File: src/rtl/fifo_wr_arbiter.sv
// fifo_wr_arbiter: 4-way round-robin write arbiter feeding a FIFO.
// Optional burst priority enabled by defining ARB_BURST_EN.
module fifo_wr_arbiter #(
    parameter int WIDTH     = 16,
    parameter int DEPTH     = 16,
    parameter int CNTW      = 5,
    parameter int MAX_BURST = 4
) (
    input  logic               clk,
    input  logic               reset,
    input  logic [3:0]         req,
    input  logic [4*WIDTH-1:0] din_bus,
    output logic [3:0]         gnt,
    output logic               fifo_wr_en,
    output logic [WIDTH-1:0]   fifo_din,
    input  logic               fifo_rd_en,
    output logic [CNTW-1:0]    count,
    output logic               full
);

    localparam logic [CNTW-1:0] DEPTH_C = CNTW'(DEPTH);

    typedef enum logic [1:0] {
        IDLE  = 2'd0,
        GRANT = 2'd1,
        STALL = 2'd2
    } state_t;

    state_t          state_q;
    state_t          state_d;
    logic [1:0]      ptr_q;
    logic [1:0]      ptr_d;
    logic [1:0]      win;
    logic [1:0]      idx;
    logic            win_vld;
    logic            space;
    logic            do_wr;
    logic [CNTW-1:0] count_d;

`ifdef ARB_BURST_EN
    localparam int BW = $clog2(MAX_BURST + 1);
    localparam logic [BW-1:0] MAXB = BW'(MAX_BURST);
    logic [BW-1:0] bcnt_q;
    logic [BW-1:0] bcnt_d;
    logic [BW-1:0] run;
`endif

    // Round-robin search starting at ptr; first active request wins.
    always_comb begin
        win_vld = 1'b0;
        win     = ptr_q;
        idx     = ptr_q;
        for (int o = 0; o < 4; o++) begin
            idx = ptr_q + 2'(o);
            if (!win_vld && req[idx]) begin
                win_vld = 1'b1;
                win     = idx;
            end
        end
    end

    assign space = (count < DEPTH_C);
    assign do_wr = win_vld && space;

    // Occupancy: a simultaneous write and read leaves count untouched.
    always_comb begin
        count_d = count;
        unique case ({do_wr, fifo_rd_en})
            2'b10:   count_d = count + 1'b1;
            2'b01:   count_d = (count != '0) ? count - 1'b1 : count;
            default: count_d = count;
        endcase
    end

    // Priority pointer update (with optional burst hold on the winner).
`ifdef ARB_BURST_EN
    always_comb begin
        ptr_d  = ptr_q;
        bcnt_d = bcnt_q;
        run    = '0;
        if (do_wr) begin
            run = (win == ptr_q) ? bcnt_q + 1'b1 : BW'(1);
            if (run >= MAXB) begin
                ptr_d  = win + 2'd1;
                bcnt_d = '0;
            end else begin
                ptr_d  = win;
                bcnt_d = run;
            end
        end else if (bcnt_q != '0 && !req[ptr_q]) begin
            ptr_d  = ptr_q + 2'd1;
            bcnt_d = '0;
        end
    end
`else
    always_comb begin
        ptr_d = ptr_q;
        if (do_wr) begin
            ptr_d = win + 2'd1;
        end
    end
`endif

    // Next-state: idle with no requests, stall when full, else grant.
    always_comb begin
        state_d = state_q;
        unique case (state_q)
            IDLE: begin
                if (req != 4'b0000 && space) state_d = GRANT;
                else if (req != 4'b0000)     state_d = STALL;
            end
            GRANT: begin
                if (req == 4'b0000) state_d = IDLE;
                else if (!space)    state_d = STALL;
                else                state_d = GRANT;
            end
            STALL: begin
                if (req == 4'b0000) state_d = IDLE;
                else if (space)     state_d = GRANT;
                else                state_d = STALL;
            end
            default: state_d = IDLE;
        endcase
    end

    // State, pointer, occupancy and registered FIFO write port.
    always_ff @(posedge clk) begin
        if (reset) begin
            state_q    <= IDLE;
            ptr_q      <= 2'd0;
            gnt        <= 4'b0000;
            fifo_wr_en <= 1'b0;
            fifo_din   <= '0;
            count      <= '0;
            full       <= 1'b0;
        end else begin
            state_q    <= state_d;
            ptr_q      <= ptr_d;
            gnt        <= do_wr ? (4'b0001 << win) : 4'b0000;
            fifo_wr_en <= do_wr;
            if (do_wr) begin
                fifo_din <= din_bus[int'(win)*WIDTH +: WIDTH];
            end
            count      <= count_d;
            full       <= (count_d == DEPTH_C);
        end
    end

`ifdef ARB_BURST_EN
    // Burst length counter for the currently favoured requester.
    always_ff @(posedge clk) begin
        if (reset) bcnt_q <= '0;
        else       bcnt_q <= bcnt_d;
    end
`endif

endmodule

File: config.mk
export PLATFORM = ihp-sg13g2
export DESIGN_NAME = fifo_wr_arbiter
export DESIGN_NICKNAME = d
export VERILOG_FILES = /design/src/rtl/fifo_wr_arbiter.sv
export SDC_FILE = /design/constraint.sdc
export NUM_CORES = 1
export LEC_CHECK = 0
export ABC_AREA = 1
export BUFFER_PORTS_ARGS = -buffer_cell sg13g2_buf_4
export CAP_MARGIN = 25
export CORE_MARGIN = 20
export CORE_UTILIZATION = 40
export CTS_CLUSTER_DIAMETER = 50
export DETAILED_ROUTE_END_ITERATION = 6
export PLACE_DENSITY_LB_ADDON = 0.12
export SYNTH_ARGS = -nofsm -noshare
export SYNTH_HDL_FRONTEND = slang
export SYNTH_SLANG_ARGS = --single-unit
File: constraint.sdc
create_clock -name clk -period 1.45 [get_ports clk]
set_input_delay 0.2175 -clock clk [delete_from_list [all_inputs] [get_ports clk]]
set_output_delay 0.2175 -clock clk [all_outputs]
set_load 0.005 [all_outputs]
# --- Word-level counts from Yosys, hierarchy flattened ---
# Index checks and enable logic that the tools add are counted.
totals:
  reg_bits: 29
classes:
  bitwise_logic: 1
  n_reduce_logical: 9
  shift: 2
  n_mux: 17
  eq_ne: 3
  add_sub_neg: 6
  order_cmp: 5
ops:
  columns: ["cell", "n"]
  rows:
  - ["64-bit by 7-bit indexed part select with 16-bit output", 1]
  - ["2-bit by 3-bit < comparator with 1-bit output, second input constant", 4]
  - ["5-bit one-hot mux with 2 select lines", 1]
  - ["1-bit binary-select mux with 2-bit select", 4]
  - ["1-bit 2-to-1 mux", 8]
  - ["2-bit 2-to-1 mux", 3]
  - ["5-bit by 1-bit adder with 5-bit output, second input constant", 1]
  - ["5-bit equality test, second input constant", 1]
  - ["5-bit < comparator, second input constant", 1]
  - ["5-bit 2-to-1 mux", 1]
  - ["5-bit nonzero test", 1]
  - ["5-bit by 1-bit subtractor with 5-bit output, second input constant", 1]
  - ["2-bit by 1-bit adder with 2-bit output, second input constant", 2]
  - ["2-bit adder, second input constant", 2]
  - ["1-bit logical AND", 4]
  - ["1-bit by 2-bit << shifter with 4-bit output, first input constant", 1]
  - ["1-bit logical NOT", 3]
  - ["2-bit by 1-bit equality test with 1-bit output, second input constant", 1]
  - ["2-bit equality test, second input constant", 1]
  - ["2-bit OR reduction", 1]
  - ["1-bit inverter", 1]

# --- Depth between registers and ports, before layout ---
# Gate-level depths: netlist of run 1.
logic_depth:
  word_depth: 16
  depth_mapped: 16

# --- Worst setup path before layout of run 1 ---
# No wires, ideal clock.
synth_path:
  path_kind: "register to register"
  startpoint: "reg ptr_q[0]"
  endpoint: "reg fifo_din[3]"
  stages_incl_launch_ff: 15
  setup_slack_ns: -0.031
  setup_ns: 0.125
  arrival_ns: 1.356
  required_time_ns: 1.325
  cell_sequence: "dfrbpq_1 -> buf_8 -> xnor2_1 -> nand2_1 -> nand2_2 -> nor2_2 -> nand3_1 -> nand3_1 -> buf_8 -> nand2_2 -> buf_8 -> nand2_1 -> nand3_1 -> nand2_1 -> a21oi_2"
synth_via:
  elab_chain_cells: 13
  elab_cells_between_ends: 26
  classes_between: "add/sub (3); shift (1); mux (15); reduce/logical (7)"
synth_lines:
  columns: ["item", "line_no", "text"]
  rows:
  - ["start, declared", "31", "logic [1:0] ptr_q;"]
  - ["start signal, assigned", "138", "ptr_q <= ptr_d;"]
  - ["branches (longest 13 deep; another with 2-bit by 1-bit adder with 2-bit output)", null, null]
  - ["end signal, assigned", "142", "fifo_din <= din_bus[int'(win)*WIDTH +: WIDTH];"]
  - ["end, declared", "15", "output logic [WIDTH-1:0] fifo_din,"]
# Several ways; the timed one is not identified. The select of a mux whose other input is x is not followed.
# A chain may end at the register's enable or synchronous reset.

# --- Worst setup path after layout of run 1 ---
layout_path:
  startpoint: "reg ptr_q[0]"
  endpoint: "reg fifo_din[2]"
# The elaborated chain is that of the path after synthesis.

==> results of run 1 <==
[area by class of cell]
type	instances	area [um2]
Sequential cell	29	1420
Clock buffer	13	160
Timing Repair Buffer	175	2210
Clock inverter	3	16.3
Inverter	21	125
Fill cell	505	2800
Multi-Input combinational cell	254	2360
Tie cell	29	210
[per-layer routing]
metal | wire length (um) | global-route usage [%]
Metal5 | 6 | 0
Metal4 | 394 | 0
Metal3 | 4590 | 11.9
Metal2 | 6480 | 23.3
[sequential cells by signal, indices dropped and copies added (netlist names)]
register	flops
fifo_wr_en	1
fifo_din	16
count	5
full	1
ptr_q	2
gnt	4
[stage by stage]
| step | setup slack, ns | total power, mW | setup TNS, ns | area (um2) | cells |
|---|---|---|---|---|---|
| after floorplan | -0.0284 | 3.59 | -0.136 | 4120 | 350 |
| after global placement | -0.0943 | 4.98 | -0.627 | 5900 | 488 |
| after detailed placement | -0.129 | 5.04 | -1.31 | 5900 | 488 |
| after CTS | -0.0648 | 5.89 | -0.784 | 6330 | 520 |
| after global routing | -0.279 | 6.65 | -5.59 | 6500 | 524 |
| final | -0.165 | 6.15 | -2.62 | 6500 | 524 |
[critical path, cell delays in order (launching register included)]
cell	delay, ns
sg13g2_dfrbpq_2	0.23
sg13g2_buf_1	0.09
sg13g2_nand2_2	0.04
sg13g2_nand2_2	0.06
sg13g2_o21ai_1	0.16
sg13g2_nand3_1	0.16
sg13g2_buf_2	0.12
sg13g2_nand2_2	0.04
sg13g2_nand2_2	0.10
sg13g2_nand2_2	0.12
sg13g2_buf_8	0.11
sg13g2_nand2_1	0.05
sg13g2_nand3_1	0.05
sg13g2_nand2_2	0.08
sg13g2_a21oi_2	0.07
[Yosys cell counts, drive strengths merged]
library cell	instances	share of area, %
o21ai	26	6.0
a22oi	1	0.28
nand4	1	0.28
buf	17	4.9
nor3	8	1.9
nor2	30	5.8
nand3	77	18
nand2b	2	0.46
nand3b	1	0.32
dfrbpq	29	36
nand2	85	17
xor2	1	0.37
tiehi	1	0.19
nor2b	4	1.0
inv	21	3.0
xnor2	1	0.37
a21oi	17	4.1
[what timing repair did]
item,CTS,global route
gates resized for setup,35,31
hold buffers,0,0
pin swaps,15,11
setup buffers,16,4
endpoints found under the setup margin,23,28
[logic make-up after synthesis]
group                     Yosys count
and+or+nand+nor                   208
other                               1
AOI/OAI and AO/OA                  44
xor gates and xnor gates            2
DFF                                29
buffers and inverters              38
[power by group through the flow]
stage | clock network [mW] | registers [mW] | logic, mW
after floorplan | 0 | 1.61 | 1.98
after global routing | 0.522 | 1.65 | 4.47
final | 0.477 | 1.63 | 4.05
after CTS | 0.488 | 1.63 | 3.77
after detailed placement | 0 | 1.64 | 3.40
after global placement | 0 | 1.63 | 3.35
[worst paths after layout]
kind                    start          end  cells after the start
setup / recovery     ptr_q[0]  fifo_din[2]                     14
hold / removal          reset     count[2]                      2
setup reg to reg     ptr_q[0]  fifo_din[2]                     14
hold reg to reg   fifo_din[6]  fifo_din[6]                      2
==> results.rst, run 1 <==
.. list-table::
   :header-rows: 1

   * - Metric
     - Value
   * - Number of DRC markers in iteration 0
     - 163
   * - Iteration count of the initial detailed-routing pass
     - 4
   * - Global placement routability congestion
     - 0.585
   * - Mean instance size in the synthesized netlist
     - 12.1 um2
   * - Sw Share
     - 39.2%
   * - Routed wirelength normalized by instance count
     - 21.9 um
   * - Sw Pwr
     - 2.41 mW
   * - Leading cell types in the layout, fill and taps excluded
     - 112 x sg13g2_buf_4, 77 x sg13g2_nand3_1, 54 x sg13g2_nand2_1
   * - ANT nets after route
     - 0
   * - Achievable Freq
     - 0.619 GHz
   * - Shortest period the worst path allows
     - 1.61 ns
   * - Clk slew on worst S/H paths
     - 0.04 ns
   * - Maximum ir drop on the vdd rail
     - 12.4 mV
   * - Number of max-fanout violations in the final report
     - 0
   * - Post-route clock skew
     - 0.00659 ns
   * - Die width
     - 139 um
   * - Via count of the first global-routing pass
     - 2767
   * - Max_slew headroom
     - 93.0%
   * - Area of the mapped netlist
     - 3910 um2
   * - Number of vias in the routed layout
     - 2716
   * - Internal power consumption
     - 3.74 mW
   * - Hold_ws
     - 0.157 ns
   * - Total number of placement rows
     - 25
   * - Logic gate share of total power
     - 65.8%
   * - GRT Util Overall
     - 8.43%
   * - Well Taps
     - 0
   * - Port Buf Inserts
     - 97
   * - Total clock sinks
     - 29
   * - Startpoint kind of the worst setup timing path
     - register
   * - Final HPWL from detailed placement
     - 9310 um
   * - Flip-flop and latch count after synthesis
     - 29
   * - Number of warnings reported in the yosys synthesis log
     - 1
   * - Share of total power in sequential cells
     - 26.5%
   * - Simple-Gate Fraction of Synth Area
     - 44.5%
   * - Portion of netlist area occupied by mux cells
     - 0%
   * - Final wirelength
     - 11500 um
   * - CTS tree
     - done
   * - Die Span Y
     - 139 um
   * - Slack of the critical path
     - -0.165 ns
   * - Placeable core region
     - 9300 um2
   * - Clk network pwr share
     - 7.7%
   * - Total congestion overflow
     - 0
   * - Antenna violations before repair
     - 0
   * - Ratio of final minimum period to clock period
     - 111%
   * - Syn Inst Count
     - 322
   * - Master cell of the clock root buffer
     - sg13g2_buf_4
   * - H-tree Lvls
     - 3
   * - Share of cells above drive strength 1
     - 38.4%
   * - Max-slew violation count
     - 0
   * - Wire length of the first global-routing pass
     - 18200 um
   * - Final number of hold-violating endpoints
     - 0
   * - Static leakage
     - 223 nW
   * - Max_cap viols
     - 0
   * - Parity-gate share of the synthesized area counting xor and xnor cells
     - 0.742%
   * - Unrepaired setup endpoints after global routing
     - yes
   * - Critical setup path kind
     - reg -> reg
   * - Sequential area share after synthesis
     - 36.3%
   * - Leading cell type in the layout, fill and taps excluded
     - sg13g2_buf_4
   * - Final #Nets
     - 590
   * - Total inserted antenna cells
     - 0
   * - Type of destination of the critical path
     - register
   * - Total setup violations reported at the end of the flow
     - 24
   * - Overall die area
     - 19300 um2
   * - Starting utilization of the core area
     - 42.0%
   * - Count of pins on the block boundary
     - 98
   * - Maximum buffer depth of the clock tree
     - 2
   * - Compound-gate portion of the synthesized area
     - 10.4%
   * - Main combinational cell family by area after synthesis
     - simple AND/OR/NAND/NOR gates
   * - Result of the run
     - finished with violations
   * - Clock latency at the later pin of the worst-skew pair
     - 0.22 ns
   * - PD cells
     - 947 nW/um2
   * - WP data required
     - 1.55 ns
   * - Crit Path Max Fanout
     - 8
   * - Worst Max-Slew Pin Slew
     - 0.175 ns
   * - R2R setup slack
     - -0.16 ns
   * - Maximum number of pins on one net before global-route repair
     - 9
   * - Number of buffers added by the clock tree synthesis step
     - 9
   * - Post-synth cell types
     - 25
   * - Per-cell via count in the routed design
     - 5.18
   * - WP data arrival
     - 1.71 ns
   * - Failing checks
     - setup timing
   * - # DRC
     - 0
   * - Core utilization of the finished layout
     - 69.9%
   * - Min-Delay Path Class
     - in -> reg
   * - Synth-to-Final Area Change
     - 66.3%
Power figures use the tool's default switching activity.
==> run 2, diff against run 1 <==
clock period = 1.4 ns   (was 1.45 ns; I/O delays follow)
==> run 2 against run 1 <==
  * The run still ends with setup timing unresolved
  * Utilization increased by 2.5 points
  * Worst hold slack improved by 0.0048 ns
  * Power increased by 10%
  * Die area unchanged
  * Clock skew increased by 0.00096 ns
  * Non-clock buffer count increased by 8
  * First-iteration DRC count decreased by 5.5%
  * Global-route usage increased by 0.10 points
  * Clock-buffer cell count decreased by 4
  * Cell count increased by 0.76%
  * Routed wire length increased by 5.1%
  * Sequential power increased by 3%
  * Critical endpoint is now full
  * Largest power group unchanged
==> results.rst, run 2 (synthesis gave the netlist of run 1 again) <==
.. list-table::
   :header-rows: 1

   * - Metric
     - Value
   * - Largest registers
     - fifo_din (16), count (5), gnt (4) (unchanged)
   * - Largest register by flop count
     - fifo_din (unchanged)
   * - Critical setup path kind
     - reg -> reg (unchanged)
   * - Number of buffers added to fix hold violations after cts
     - 0 (unchanged)
   * - H-tree Lvls
     - 3 (unchanged)
   * - GRT Util Overall
     - 8.53% (was 8.43%)
   * - Master cell of the clock root buffer
     - sg13g2_buf_4 (unchanged)
   * - Ratio of final minimum period to clock period
     - 114% (was 111%)
   * - WP data arrival
     - 1.69 ns (was 1.71 ns)
   * - Max-slew violation count
     - 0 (unchanged)
   * - Type of destination of the critical path
     - register (unchanged)
   * - Post-route clock skew
     - 0.00754 ns (was 0.00659 ns)
   * - Most frequent cell on the critical path
     - sg13g2_nand2_2 (unchanged)
   * - Total congestion overflow
     - 0 (unchanged)
   * - Per-cell via count in the routed design
     - 5.30 (was 5.18)
   * - Final #Nets
     - 598 (was 590)
   * - Setup TNS
     - -3.73 ns (was -2.62 ns)
   * - Post-placement cell area
     - 6030 um2 (was 5900 um2)
   * - Starting utilization of the core area
     - 42.0% (unchanged)
   * - Unrepaired setup endpoints after global routing
     - yes (unchanged)
   * - Clock latency at the later pin of the worst-skew pair
     - 0.22 ns (about the same)
   * - Cell at the slowest stage of the critical path
     - sg13g2_dfrbpq_2 (unchanged)
   * - Crit Path Max Fanout
     - 6 (was 8)
   * - Max_cap viols
     - 0 (unchanged)
   * - Number of buffers added by the clock tree synthesis step
     - 9 (unchanged)
   * - Finished layout cell area
     - 6740 um2 (was 6500 um2)
   * - Final std cells w/o fill
     - 528 (was 524)
   * - Synth-to-Final Area Change
     - 72.3% (was 66.3%)
   * - Maximum buffer depth of the clock tree
     - 2 (unchanged)
   * - Total setup violations reported at the end of the flow
     - 27 (was 24)
   * - Leading cell types in the layout, fill and taps excluded
     - 113 x sg13g2_buf_4, 77 x sg13g2_nand3_1, 47 x sg13g2_nand2_1 (was 112 x sg13g2_buf_4, 77 x sg13g2_nand3_1, 54 x sg13g2_nand2_1)
   * - Result of the run
     - finished with violations (unchanged)
   * - Iteration count of the initial detailed-routing pass
     - 4 (unchanged)
   * - Final HPWL from detailed placement
     - 9610 um (was 9310 um)
   * - Final total power
     - 6.79 mW (was 6.15 mW)
   * - Via count of the first global-routing pass
     - 2772 (was 2767)
   * - Placeable core region
     - 9300 um2 (unchanged)
   * - Maximum number of pins on one net before global-route repair
     - 9 (unchanged)
   * - Worst Max-Slew Pin Slew
     - 0.194 ns (was 0.175 ns)
   * - Global placement routability congestion
     - 0.576 (was 0.585)
   * - CTS tree
     - done (unchanged)
   * - Wire length of the first global-routing pass
     - 18500 um (was 18200 um)
   * - Number of max-fanout violations in the final report
     - 0 (unchanged)
   * - Die width
     - 139 um (unchanged)
   * - Number of DRC markers in iteration 0
     - 154 (was 163)
   * - Total of fill cells in the finished design
     - 478 (was 505)
   * - Cell count after placement
     - 501 (was 488)
   * - # DRC
     - 0 (unchanged)
   * - Routed wirelength normalized by instance count
     - 22.8 um (was 21.9 um)
   * - Total clock sinks
     - 29 (unchanged)
   * - Cell Chain, Critical Path
     - buf_8, xor2_1, nand2_1, nand2_2, nor2_2, buf_2, buf_1, nand3b_1, nand2_2, nand2_2, inv_2, nor2_2, nand2_2, nand2_2, nor2_2, nand2_1, nor2_1 (was buf_1, nand2_2, nand2_2, o21ai_1, nand3_1, buf_2, nand2_2, nand2_2, nand2_2, buf_8, nand2_1, nand3_1, nand2_2, a21oi_2)
   * - Max reg flops
     - 16 (unchanged)
   * - Total number of placement rows
     - 25 (unchanged)
   * - Well Taps
     - 0 (unchanged)
   * - ANT nets after route
     - 0 (unchanged)
   * - Max_slew headroom
     - 92.3% (was 93.0%)
   * - Die Span Y
     - 139 um (unchanged)
   * - Slack of the critical path
     - -0.191 ns (was -0.165 ns)
   * - Crit path largest cell delay
     - 0.22 ns (was 0.23 ns)
   * - WP data required
     - 1.49 ns (was 1.55 ns)
   * - Leading cell type in the layout, fill and taps excluded
     - sg13g2_buf_4 (unchanged)
   * - Startpoint kind of the worst setup timing path
     - register (unchanged)
   * - Maximum ir drop on the vdd rail
     - 14.5 mV (was 12.4 mV)
   * - Achievable Freq
     - 0.628 GHz (was 0.619 GHz)
   * - Min-Delay Path Class
     - in -> reg (unchanged)
   * - Final number of hold-violating endpoints
     - 0 (unchanged)
   * - Port Buf Inserts
     - 97 (unchanged)
   * - Total inserted antenna cells
     - 0 (unchanged)
   * - Overall die area
     - 19300 um2 (unchanged)
   * - Clk slew on worst S/H paths
     - 0.04 ns (about the same)
   * - Final wirelength
     - 12100 um (was 11500 um)
   * - Failing checks
     - setup timing (unchanged)
   * - Antenna violations before repair
     - 0 (unchanged)
   * - PD cells
     - 1010 nW/um2 (was 947 nW/um2)
   * - Share of cells above drive strength 1
     - 42.8% (was 38.4%)
   * - Shortest period the worst path allows
     - 1.59 ns (was 1.61 ns)
   * - Number of vias in the routed layout
     - 2798 (was 2716)
   * - Count of pins on the block boundary
     - 98 (unchanged)
   * - Static leakage
     - 215 nW (was 223 nW)
## run 2: changes by cell type in the layout (fill, tap and decap cells not counted), moves of 4 or more
cell and delta:
sg13g2_buf_1 -10, sg13g2_buf_8 +9, sg13g2_nand2_1 -7, sg13g2_nand2_2 +7, sg13g2_buf_2 +4
## run 2: metrics by stage
step	util, %	setup slack, ns	hold WS [ns]
final	72.4	-0.191	0.162
after global routing	72.4	-0.291	0.146
after CTS	69.5	-0.151	0.152
after detailed placement	64.9	-0.166	0.326
after global placement	64.9	-0.0906	0.327
after floorplan	-	-0.0722	0.317
## run 2: per-layer routing
metal | GRT usage, % | up-vias | routed length (um)
Metal1 | - | 1479 | -
Metal2 | 24.1 | 1219 | 6940
Metal3 | 11.3 | 95 | 4410
Metal4 | 0.361 | 5 | 625
Metal5 | 0 | - | 80
## run 2: worst paths after layout
check                                  from           to  slack (ns)  depth (start not counted)
worst max register to register     ptr_q[0]         full       -0.19                         17
worst min-delay path                  reset     count[3]        0.16                          2
worst min register to register  fifo_din[8]  fifo_din[8]        0.35                          2
worst max-delay path               ptr_q[0]         full       -0.19                         17
## run 2: cell type report
cell class	count	area (um2)	area share (%)
tie	29	210	3.13
sequential	29	1420	21.1
inverter	21	122	1.80
multi-input combinational	254	2410	35.7
clock buffer	9	131	1.94
timing repair buffer	183	2430	36.0
clock inverter	3	16.3	0.242
## run 2: repair_timing
action / 4_1_cts / 5_1_grt
pin swaps: 45 / 32
setup buffers: 10 / 12
resized for setup: 52 / 40
setup endpoints to repair: 27 / 28
## run 2: where the power goes
group	internal [mW]	switching (mW)
combinational	2.38	2.29
sequential	1.56	0.124
clock	0.241	0.202
## run 2: critical path, delay by kind of cell (launching register included)
kind / cells / cell delay [ns]
xor+xnor: 1 / 0.11
flops: 1 / 0.22
simple gates: 12 / 0.81
buf+inv: 4 / 0.32
==> run 3, diff against run 2 <==
ABC_CLOCK_PERIOD_IN_PS = 1400   (was unset)
PLACE_DENSITY = 0.7   (was unset)
PLACE_DENSITY_LB_ADDON = unset   (was 0.12)
==> run 3 against run 2 <==
  * The run still ends with setup timing unresolved
  * Highest routed layer is now Metal4
  * Routed wire length fell by 4.1%
  * Cell count fell by 0.57%
  * Critical path type unchanged
  * Utilization fell by 1.2 points
==> results.rst, run 3 (synthesis gave the netlist of run 1 again) <==
.. list-table::
   :header-rows: 1

   * - Metric
     - Value
   * - Count of pins on the block boundary
     - 98 (unchanged)
   * - Post-route clock skew
     - 0.00466 ns (was 0.00754 ns)
   * - Largest registers
     - fifo_din (16), count (5), gnt (4) (unchanged)
   * - Total inserted antenna cells
     - 0 (unchanged)
   * - Total setup violations reported at the end of the flow
     - 25 (was 27)
   * - CTS tree
     - done (unchanged)
   * - Overall die area
     - 19300 um2 (unchanged)
   * - Failing checks
     - setup timing (unchanged)
   * - Maximum buffer depth of the clock tree
     - 2 (unchanged)
   * - Number of DRC markers in iteration 0
     - 129 (was 154)
   * - Number of vias in the routed layout
     - 2733 (was 2798)
   * - Starting utilization of the core area
     - 42.0% (unchanged)
   * - Max reg flops
     - 16 (unchanged)
   * - Result of the run
     - finished with violations (unchanged)
   * - Final HPWL from detailed placement
     - 9360 um (was 9610 um)
   * - Achievable Freq
     - 0.650 GHz (was 0.628 GHz)
   * - Antenna violations before repair
     - 0 (unchanged)
   * - Max_slew headroom
     - 93.1% (was 92.3%)
   * - Slack of the critical path
     - -0.138 ns (was -0.191 ns)
   * - Largest delay contributor family on the critical path
     - simple AND/OR/NAND/NOR gates (unchanged)
   * - Setup TNS
     - -2.51 ns (was -3.73 ns)
   * - Setup slack at placement
     - -0.136 ns (was -0.166 ns)
   * - Leading cell type in the layout, fill and taps excluded
     - sg13g2_buf_4 (unchanged)
   * - # DRC
     - 0 (unchanged)
   * - Min-Delay Path Class
     - in -> reg (unchanged)
   * - Clk slew on worst S/H paths
     - 0.04 ns (about the same)
   * - Final wirelength
     - 11600 um (was 12100 um)
   * - Clock latency at the later pin of the worst-skew pair
     - 0.22 ns (about the same)
   * - Placeable core region
     - 9300 um2 (unchanged)
   * - Port Buf Inserts
     - 97 (unchanged)
   * - ANT nets after route
     - 0 (unchanged)
   * - Final total power
     - 6.48 mW (was 6.79 mW)
   * - PD cells
     - 979 nW/um2 (was 1010 nW/um2)
   * - Max-slew violation count
     - 0 (unchanged)
   * - Number of max-fanout violations in the final report
     - 0 (unchanged)
   * - Die width
     - 139 um (unchanged)
   * - Largest register by flop count
     - fifo_din (unchanged)
   * - Crit path largest cell delay
     - 0.23 ns (was 0.22 ns)
   * - Maximum ir drop on the vdd rail
     - 12.5 mV (was 14.5 mV)
   * - Ratio of final minimum period to clock period
     - 110% (was 114%)
   * - Crit Path Max Fanout
     - 8 (was 6)
   * - Total number of placement rows
     - 25 (unchanged)
   * - Cell at the slowest stage of the critical path
     - sg13g2_dfrbpq_2 (unchanged)
   * - Number of buffers added by the clock tree synthesis step
     - 9 (unchanged)
   * - Master cell of the clock root buffer
     - sg13g2_buf_4 (unchanged)
   * - Cell Chain, Critical Path
     - buf_8, nand2_2, nand3_1, o21ai_1, buf_2, nand2b_1, nand3_1, nand2_1, nor2b_1, nor2b_2, buf_4, nand3_1, nand2_1, a21oi_1 (was buf_8, xor2_1, nand2_1, nand2_2, nor2_2, buf_2, buf_1, nand3b_1, nand2_2, nand2_2, inv_2, nor2_2, nand2_2, nand2_2, nor2_2, nand2_1, nor2_1)
   * - WP data required
     - 1.51 ns (was 1.49 ns)
   * - Most frequent cell on the critical path
     - sg13g2_nand3_1 (was sg13g2_nand2_2)
   * - Shortest period the worst path allows
     - 1.54 ns (was 1.59 ns)
   * - Total clock sinks
     - 29 (unchanged)
   * - Critical setup path kind
     - reg -> reg (unchanged)
   * - Type of destination of the critical path
     - register (unchanged)
   * - Number of buffers added to fix hold violations after cts
     - 0 (unchanged)
   * - GRT Util Overall
     - 8.14% (was 8.53%)
   * - Global placement routability congestion
     - 0.611 (was 0.576)
   * - Crit path buffers/inverters
     - 3 (was 4)
   * - Final #Nets
     - 591 (was 598)
   * - Wire length of the first global-routing pass
     - 17600 um (was 18500 um)
   * - Per-cell via count in the routed design
     - 5.21 (was 5.30)
   * - Unrepaired setup endpoints after global routing
     - yes (unchanged)
   * - Total congestion overflow
     - 0 (unchanged)
   * - Worst Max-Slew Pin Slew
     - 0.173 ns (was 0.194 ns)
   * - Synth-to-Final Area Change
     - 69.4% (was 72.3%)
   * - H-tree Lvls
     - 3 (unchanged)
   * - Leading cell types in the layout, fill and taps excluded
     - 110 x sg13g2_buf_4, 77 x sg13g2_nand3_1, 52 x sg13g2_buf_1 (was 113 x sg13g2_buf_4, 77 x sg13g2_nand3_1, 47 x sg13g2_nand2_1)
   * - WP data arrival
     - 1.64 ns (was 1.69 ns)
   * - Routed wirelength normalized by instance count
     - 22.0 um (was 22.8 um)
   * - Iteration count of the initial detailed-routing pass
     - 4 (unchanged)
   * - Share of cells above drive strength 1
     - 41.5% (was 42.8%)
   * - Final number of hold-violating endpoints
     - 0 (unchanged)
   * - Via count of the first global-routing pass
     - 2771 (was 2772)
   * - Startpoint kind of the worst setup timing path
     - register (unchanged)
   * - Maximum number of pins on one net before global-route repair
     - 9 (unchanged)
   * - Static leakage
     - 221 nW (was 215 nW)
   * - Max_cap viols
     - 0 (unchanged)
   * - Die Span Y
     - 139 um (unchanged)
   * - Well Taps
     - 0 (unchanged)
-- run 3: path summary, 6_finish.rpt --
check / startpoint / to / slack (ns) / cells after the start
worst max-delay path: ptr_q[0] / fifo_din[15] / -0.14 / 14
worst min-delay path: reset / ptr_q[1] / 0.16 / 2
worst max register to register: ptr_q[0] / fifo_din[15] / -0.14 / 14
worst min register to register: fifo_din[2] / fifo_din[2] / 0.34 / 2
-- run 3: repair_timing --
action / 4_1_cts / 5_1_grt
setup buffers: 5 / 8
pin swaps: 9 / 31
endpoints found under the setup margin: 24 / 28
hold endpoints to repair: 0 / 0
resized for setup: 26 / 55
-- run 3: power by group --
group / switching [mW] / internal [mW]
Sequential: 0.120 / 1.56
Combinational: 2.15 / 2.16
Clock: 0.217 / 0.273
-- run 3: stage by stage --
stage          instance area, um2  std cells  utilization [%]  hold WS, ns
6_report                     6620        525             71.2        0.162
5_1_grt                      6620        525             71.2        0.147
4_1_cts                      6350        520             68.3        0.138
3_5_place_dp                 6010        499             64.7        0.323
3_3_place_gp                 6010        499             64.7        0.324
2_1_floorplan                4120        350                -        0.317
-- run 3: worst register-to-register path: stages, from the launching register on --
cell,delay (ns)
sg13g2_dfrbpq_2,0.23
sg13g2_buf_8,0.10
sg13g2_nand2_2,0.05
sg13g2_nand3_1,0.10
sg13g2_o21ai_1,0.07
sg13g2_buf_2,0.12
sg13g2_nand2b_1,0.10
sg13g2_nand3_1,0.11
sg13g2_nand2_1,0.05
sg13g2_nor2b_1,0.04
sg13g2_nor2b_2,0.10
sg13g2_buf_4,0.15
sg13g2_nand3_1,0.09
sg13g2_nand2_1,0.05
sg13g2_a21oi_1,0.05
-- run 3: cell type report --
type | count | area [um2]
fillers | 478 | 2680
tie cells | 29 | 210
clock inverters | 3 | 16.3
multi-input cells | 254 | 2410
inverters | 21 | 125
flip-flops and latches | 29 | 1420
clock buffers | 13 | 160
repair buffers | 176 | 2280
-- run 3: metal layers --
metal	GRT usage [%]	up-vias	routed length, um
Metal1	-	1470	-
Metal2	20.2	1193	6050
Metal3	13.1	70	5150
Metal4	0.144	0	368
Metal5	0	-	0
